--- config.mk ---
export PLATFORM = ihp-sg13g2
export DESIGN_NAME = regfile_wb_arbiter
export DESIGN_NICKNAME = d
export VERILOG_FILES = /design/src/rtl/regfile_wb_arbiter.sv
export SDC_FILE = /design/constraint.sdc
export NUM_CORES = 1
export LEC_CHECK = 0
export BUFFER_PORTS_ARGS = -buffer_cell sg13g2_buf_4
export CAP_MARGIN = 20
export CORE_ASPECT_RATIO = 2
export CORE_MARGIN = 20
export CORE_UTILIZATION = 43
export DETAILED_ROUTE_END_ITERATION = 7
export PLACE_DENSITY = 0.73
export SYNTH_ARGS = -nofsm -noshare
export SYNTH_HDL_FRONTEND = slang
export SYNTH_SLANG_ARGS = --single-unit
--- constraint.sdc ---
create_clock -name clk -period 1.3 [get_ports clk]
set_clock_uncertainty 0.15 [all_clocks]
set_input_delay 0.13 -clock clk [delete_from_list [all_inputs] [get_ports clk]]
set_output_delay 0.13 -clock clk [all_outputs]
set_load 0.02 [all_outputs]
--- src/rtl/regfile_wb_arbiter.sv ---
// Register-file write-port arbiter between the in-order WB stage and a long-latency unit.
// Buffers LLU results in a small FIFO and stalls ID on hazards against pending LLU writes.
module regfile_wb_arbiter #(
   parameter int DEPTH      = 2,
   parameter int STARVE_MAX = 4
) (
   input  logic        clk,
   input  logic        rst,
   input  logic        RegWrite_wb,
   input  logic [4:0]  rdAddr_wb,
   input  logic [31:0] RegWriteData_wb,
   input  logic        llu_issue_valid,
   input  logic [4:0]  llu_issue_rd,
   input  logic        llu_done_valid,
   input  logic [4:0]  llu_done_rd,
   input  logic [31:0] llu_done_data,
   output logic        llu_done_ready,
   input  logic [4:0]  rs1Addr_id,
   input  logic [4:0]  rs2Addr_id,
   input  logic [4:0]  rdAddr_id,
   input  logic        RegWrite_id,
   output logic        rf_we,
   output logic [4:0]  rf_waddr,
   output logic [31:0] rf_wdata,
   output logic        stall_id,
   output logic        sb_err
);

   localparam int AW = (DEPTH > 1) ? $clog2(DEPTH) : 1;
   localparam int CW = $clog2(DEPTH + 1);
   localparam int SW = $clog2(STARVE_MAX + 1);

   // FIFO storage and control
   logic [4:0]    fifo_rd   [DEPTH];
   logic [31:0]   fifo_data [DEPTH];
   logic [AW-1:0] wr_ptr;
   logic [AW-1:0] rd_ptr;
   logic [CW-1:0] count;

   logic          fifo_full;
   logic          fifo_empty;
   logic          push;
   logic          pop;
   logic [4:0]    head_rd;
   logic [31:0]   head_data;

   logic          wb_act;
   logic          grant;
   logic          issue_act;

   logic [31:0]   pending;
   logic [31:0]   pending_nxt;
   logic          sb_evt;

   logic [SW-1:0] starve_cnt;
   logic          force_bubble;

   logic          haz_rs1;
   logic          haz_rs2;
   logic          haz_rd;

   assign fifo_full  = (count == CW'(DEPTH));
   assign fifo_empty = (count == '0);
   assign head_rd    = fifo_rd[rd_ptr];
   assign head_data  = fifo_data[rd_ptr];

   // Ready comes from the registered count only: a pop this cycle does not free a slot yet.
   assign llu_done_ready = !fifo_full;
   assign push           = llu_done_valid && llu_done_ready && (llu_done_rd != 5'd0);

   assign wb_act    = RegWrite_wb && (rdAddr_wb != 5'd0);
   assign grant     = !wb_act && !fifo_empty;
   assign pop       = grant;
   assign issue_act = llu_issue_valid && (llu_issue_rd != 5'd0);

   always_comb begin
      rf_we    = 1'b0;
      rf_waddr = 5'd0;
      rf_wdata = 32'd0;
      if (wb_act) begin
         rf_we    = 1'b1;
         rf_waddr = rdAddr_wb;
         rf_wdata = RegWriteData_wb;
      end else if (grant) begin
         rf_we    = 1'b1;
         rf_waddr = head_rd;
         rf_wdata = head_data;
      end
   end

   // NOTE: every output of a combinational block gets a default before any branch;
   // a path that leaves one unassigned infers a latch.
   always_comb begin
      pending_nxt = pending;
      sb_evt      = 1'b0;
      if (pop) begin
         if (!pending[head_rd]) sb_evt = 1'b1;
         pending_nxt[head_rd] = 1'b0;
      end
      // Applied after the clear so that a same-rd set and clear resolves to set.
      if (issue_act) begin
         if (pending[llu_issue_rd]) sb_evt = 1'b1;
         pending_nxt[llu_issue_rd] = 1'b1;
      end
      pending_nxt[0] = 1'b0;
   end

   // NOTE: state registers use non-blocking assignments so every flop samples
   // pre-edge values regardless of statement order.
   always_ff @(posedge clk) begin
      if (rst) begin
         wr_ptr     <= '0;
         rd_ptr     <= '0;
         count      <= '0;
         pending    <= '0;
         sb_err     <= 1'b0;
         starve_cnt <= '0;
      end else begin
         if (push) wr_ptr <= wr_ptr + AW'(1);
         if (pop)  rd_ptr <= rd_ptr + AW'(1);
         count   <= count + CW'(push) - CW'(pop);
         pending <= pending_nxt;
         if (sb_evt) sb_err <= 1'b1;

         if (fifo_empty || grant) begin
            starve_cnt <= '0;
         end else if (starve_cnt != SW'(STARVE_MAX)) begin
            starve_cnt <= starve_cnt + SW'(1);
         end
      end
   end

   // NOTE: the FIFO payload is not reset; entries are only read when count says
   // they are valid, so clearing them would just add reset fan-out.
   always_ff @(posedge clk) begin
      if (push) begin
         fifo_rd[wr_ptr]   <= llu_done_rd;
         fifo_data[wr_ptr] <= llu_done_data;
      end
   end

   assign force_bubble = (starve_cnt == SW'(STARVE_MAX));

   assign haz_rs1  = (rs1Addr_id != 5'd0) && pending[rs1Addr_id];
   assign haz_rs2  = (rs2Addr_id != 5'd0) && pending[rs2Addr_id];
   assign haz_rd   = RegWrite_id && (rdAddr_id != 5'd0) && pending[rdAddr_id];
   assign stall_id = haz_rs1 || haz_rs2 || haz_rd || force_bubble;

endmodule

=== Yosys cells after proc, flatten, opt, wreduce, memory -nomap -nowiden ===
Memory sizes are Yosys's and may differ from the RTL's. A register that Yosys moved wholly into a read port is not among the register bits.
Cells that the tools add are included.

* Div/mod/pow operators: 0
* Shifts and indexed selects: 0
* Multiply operators: 0
* Equal/unequal tests: 3
* $lt $le $gt $ge: 7
* Add/sub/neg operators: 5
* Reduce and logical (&&, ||, !) cells: 26
* Multiplexer cells: 32
* Bitwise logic cells: 3

{| class="wikitable"
|+ Operators with widths
! cell !! count
|-
| 32-bit two-way mux || 4
|-
| 32-bit bitwise AND || 1
|-
| 32-bit NOT || 1
|-
| 32-bit OR || 1
|-
| 5-bit by 6-bit less-than comparator with 1-bit output, second input constant || 5
|-
| 5-bit nonzero test || 6
|-
| 1-bit binary-select mux with 5-bit select || 5
|-
| 1-bit two-way mux || 19
|-
| 1-bit logical AND || 11
|-
| 1-bit demux with 5-bit select || 2
|-
| 5-bit by 1-bit greater-or-equal comparator with 1-bit output, second input constant || 2
|-
| 5-bit two-way mux || 2
|-
| 1-bit logical OR || 4
|-
| 3-bit by 1-bit adder with 3-bit output, second input constant || 1
|-
| 3-bit equality test, second input constant || 1
|-
| 1-bit zero test || 3
|-
| 3-bit != test, second input constant || 1
|-
| 1-bit adder, second input constant || 2
|-
| 2-bit by 1-bit adder with 2-bit output || 1
|-
| 2-bit equality test, second input constant || 1
|-
| 2-bit zero test || 1
|-
| 2-bit OR reduction || 1
|-
| 2-bit by 1-bit subtractor with 2-bit output || 1
|}

* Input bits: 100
* Bits in registers: 40
* Memories: 2
* Bits in read-only memories: 0
* Output and inout port bits: 41
* Bits in latches: 0
* Bits in writable memories: 74

{| class="wikitable"
|+ Memory list
! name !! depth !! width !! rd ports !! clocked after memory_dff !! write ports !! line !! RTL
|-
| fifo_data || 2 || 32 || 1 || 1 || 1 || 35 || <nowiki>logic [31:0] fifo_data [DEPTH];</nowiki>
|-
| fifo_rd || 2 || 5 || 1 || 1 || 1 || 34 || <nowiki>logic [4:0] fifo_rd [DEPTH];</nowiki>
|}

=== Depth between registers and ports, before layout ===
* Word-level depth: 9
* Mapped depth: 9

=== Least setup slack after synthesis ===
OpenSTA, ideal clock, no wires.

* Kind: input to output
* Start: input port rs1Addr_id[1]
* End: output port stall_id
* Buffers on the path: 1
* Slack: -0.100 ns
* Arrival: 1.120 ns
* Stages on the path: 6
* Data required time: 1.020 ns
* Path through: buf_1 mux4_1 mux2_1 and3_1 a221oi_1 nand4_1

* Longest elaborated chain between the ends: 6
* Elaborated cells on any way between the ends: 7
* Classes of those cells: mux: 2; reduce/logical: 5

{| class="wikitable"
|+ Ends and longest elaborated chain
! element !! line !! RTL
|-
| from (decl) || 18 || <nowiki>input logic [4:0] rs1Addr_id,</nowiki>
|-
| 1-bit binary-select mux with 5-bit select || 144 || <nowiki>assign haz_rs1 = (rs1Addr_id != 5'd0) && pending[rs1Addr_id];</nowiki>
|-
| 1-bit two-way mux (implied by the code) || 144 ||
|-
| 1-bit logical AND * || 144 ||
|-
| 1-bit logical OR * (3 in series) || 147 || <nowiki>assign stall_id = haz_rs1 || haz_rs2 || haz_rd || force_bubble;</nowiki>
|-
| to (decl) || 25 || <nowiki>output logic stall_id,</nowiki>
|}

Mark *: on every way between the ends. The rest lies on a longest branch, timed or not. The select of a mux whose other input is x is not followed.

=== Worst setup path after layout ===
* Start: register pending[10]
* End: output port stall_id

* Longest elaborated chain between the ends: 6
* Elaborated cells on any way between the ends: 12
* Classes of those cells: mux: 6; reduce/logical: 6

{| class="wikitable"
|+ Ends and longest elaborated chain
! element !! line !! RTL
|-
| from (decl) || 51 || <nowiki>logic [31:0] pending;</nowiki>
|-
| from (signal assigned) || 122 || <nowiki>pending <= pending_nxt;</nowiki>
|-
| 1-bit binary-select mux with 5-bit select, on equally long branches || 144, 145 ||
|-
| 1-bit two-way mux, on equally long branches || 144, 145 ||
|-
| 1-bit logical AND, on equally long branches || 144, 145 ||
|-
| 1-bit logical OR || 147 ||
|-
| 1-bit logical OR * (2 in series) || 147 ||
|}

Marks and branches as above.

==> out/qor.csv <==
stage;metric;value;unit
status;status;finished with violations;
status;violations;fanout limit, setup timing;
floorplan;dieArea;46600;sq um
logic_synthesis;netlist_area;13000;sq um
grt;grt_pass1_vias;7400;
drt;drt_iter0_markers;530;
place;placed_cell_area;16700;sq um
power_and_ir_drop;p_per_area;831;nW/um^2
floorplan;row_count;64;
drt;vias;7543;
hold_path;hold_class;in2reg;
clock_network;cts_tree;built;
sta;min_period;1.68;ns
worst_setup_path;r2r_cells;9;
finish;drive_above_1_share;35.3;%
power_and_ir_drop;vdd_drop_max;0.0100;V
finish;layout_commonest_cell;buf_4;
place;place_congestion;0.592;
finish;mostFrequentLayoutCells;buf_4, tiehi, buf_1, buf_8, dfrbpq_1;
drt;wl_metal3;14.7;mm
drt;wl;38.9;mm
logic_synthesis;synth-warning-count;1;
logic_synthesis;synth_compound_area_share;13.2;%
place;post-dp-hpwl;25.2;mm
sta;setup_viol;70;
hold_path;min_to;pending[3]$_SDFF_PP0_;
hold_path;worstHoldStart;llu_issue_rd[3];
worst_setup_path;ff2ff_setup_slack;-0.31;ns
grt;antenna_found_initial;0;
power_and_ir_drop;total_power;0.0178;W
clock_network;cts_root_buf;buf_8;
logic_synthesis;syn_inst;724;
sta;worst_pin_slew;0.280;ns
finish;fin_nets;1296;
grt;grt_overflow;0;
logic_synthesis;ys_seq_area_share;42.9;%
drt;viasPerCell;6.24;
floorplan;initial_core_util;43.8;%
clock_network;cts_made_buffers;49;
logic_synthesis;synth_area_leader_cell;dfrbpq_1;
drt;wl_metal2;20.4;mm
place;port_buffers;140;
worst_setup_path;end_kind;output pin;
logic_synthesis;yosys.area_share.simple;14.1;%
logic_synthesis;netlist.area_leader.share;42.9;%
logic_synthesis;synth_area_per_cell;18.0;sq um
logic_synthesis;synth_xor_area_share;0.557;%
clock_network;cts.sinks;114;
sta;setup_ws;-0.375;ns
drt;wl_metal4;3.74;mm
power_and_ir_drop;p_leak;786;nW
clock_network;clk_pin_slew;0.02;ns
sta;drv_slew;0;
worst_setup_path;worst_setup_path_start_kind;flop;
worst_setup_path;cp_max_fo;4;
worst_setup_path;crit_type;reg2out;
clock_network;cts_buffer_depth;3;
finish;area_delta_synth_final;64.7;%
logic_synthesis;synthTopCellsByArea;dfrbpq_1, mux2_1, mux4_1;
place;placed_cells;1052;
logic_synthesis;yosysUniqueCellTypes;34;
floorplan;fp.dieW;163;um
clock_network;clk_latency;0.37;ns
grt;grt_max_degree;17;
worst_setup_path;required;1.02;ns
floorplan;die-height;286;um
logic_synthesis;synth_seq_cells;114;
grt;grt_pass1_wl;53.4;mm
sta;max_freq;597;MHz
sta;drv_fanout;1;
logic_synthesis;synth_mux_area_share;22.8;%
hold_path;min_path_cells;5;
logic_synthesis;synth-main-ff-cell;dfrbpq_1;
drt;ant_nets;0;
grt;grt.total_usage;10.3;%
job;drv_cap;0;
finish;design_area;21400;sq um
drt;routedWlPerCell;32.2;um
drt;drc;0;
floorplan;tap_cells;0;
logic_synthesis;synth_comb_area_leader;multiplexers;
sta;fin_crit_sh;129;%
clock_network;htreeDepth;5;
floorplan;core_area;29700;sq um
worst_setup_path;cp.arrival;1.40;ns
floorplan;ios;141;
sta;rsz0062_at_grt;true;
drt;dr.pass1.iters;4;
sta;max_slew_margin;88.8;%
finish;stdcell_count;1208;
worst_setup_path;r2r_end;sb_err$_SDFFE_PP0P_;
sta;hold_viol;0;
finish;diodes;0;
-- state kept, by name (all words and copies together), names as in the netlist, named ones only --
name	cells
fifo_data	64
pending	31
fifo_rd	10
starve_cnt	3
count	2
rd_ptr	1
sb_err	1
wr_ptr	1
-- cell usage after synthesis, types with 7 or more instances --
master,count
dfrbpq_1,114
buf_2,19
mux4_1,35
a21o_1,36
nand2b_1,13
mux2_1,90
buf_1,62
or2_1,7
o21ai_1,47
nor2_1,17
nor3_1,35
nor2b_1,47
nand2_1,57
a21oi_1,75
nand3_1,10
inv_1,10
-- logic make-up (layout without fill, tap and decap cells) --
kind of cell | after synthesis | after routing
simple gates | 209 | 209
other cells | 1 | 114
flops | 114 | 114
mux | 125 | 125
buf+inv | 100 | 471
compound gates | 170 | 170
xor+xnor | 5 | 5
-- critical path, stage by stage, from the launching register on --
cell      delay (ns)
dfrbpq_2        0.19
buf_1           0.09
mux4_1          0.21
nor2b_1         0.08
a21oi_1         0.07
o21ai_1         0.06
a22oi_1         0.08
nand4_1         0.13
buf_4           0.12
-- how the worst max path moves through the flow --
| stage | slack [ns] | start | to | cells past startpoint |
|---|---|---|---|---|
| floorplan | -0.08 | flop | sb_err$_SDFFE_PP0P_ | 9 |
| global placement | -0.25 | flop | sb_err$_SDFFE_PP0P_ | 7 |
| detailed placement | -0.27 | flop | sb_err$_SDFFE_PP0P_ | 7 |
| CTS | -0.39 | pending[5]$_SDFF_PP0_ | stall_id | 7 |
| global route | -0.48 | pending[5]$_SDFF_PP0_ | stall_id | 7 |
| finish | -0.38 | pending[10]$_SDFF_PP0_ | stall_id | 8 |
-- report_power, final --
part           switching (W)  total (W)  internal [W]
logic                0.00251    0.00627       0.00376
registers           0.000455    0.00640       0.00594
clock network        0.00149    0.00516       0.00367
-- per-layer routing --
layer | GRT usage [%] | up-vias | part of all wire [%]
Metal2 | 27.4 | 3569 | 53
Metal5 | 0 | - | 0.051
Metal1 | - | 3549 | -
Metal4 | 1.91 | 6 | 9.6
Metal3 | 13.8 | 419 | 38
-- metrics by stage --
step / hold slack, ns / TNS (ns) / setup WS [ns] / utilization, %
final: 0.0181 / -14.93 / -0.375 / 72.1
after global routing: 0.0146 / -19.61 / -0.480 / 72.1
after CTS: -0.00369 / -11.51 / -0.394 / 69.8
after detailed placement: 0.158 / -13.62 / -0.266 / 56.3
after global placement: 0.157 / -10.89 / -0.246 / 56.3
after floorplan: 0.111 / -0.211 / -0.0760 / -
-- what timing repair did --
item	CTS	global route
hold buffers	44	0
resized for setup	199	99
setup endpoints to repair	71	135
endpoints found under the hold margin	105	0
setup buffers	36	26
pin swaps	68	70
-- final cells by class --
class | instances | area [sq um]
Clock buffer | 49 | 1500
Clock inverter | 14 | 76.2
Timing Repair Buffer | 398 | 6170
Sequential cell | 114 | 5610
Tie cell | 114 | 827
Multi-Input combinational cell | 509 | 7200
Fill cell | 1105 | 8280
Inverter | 10 | 56.2
(Power assumes the default switching activity.)
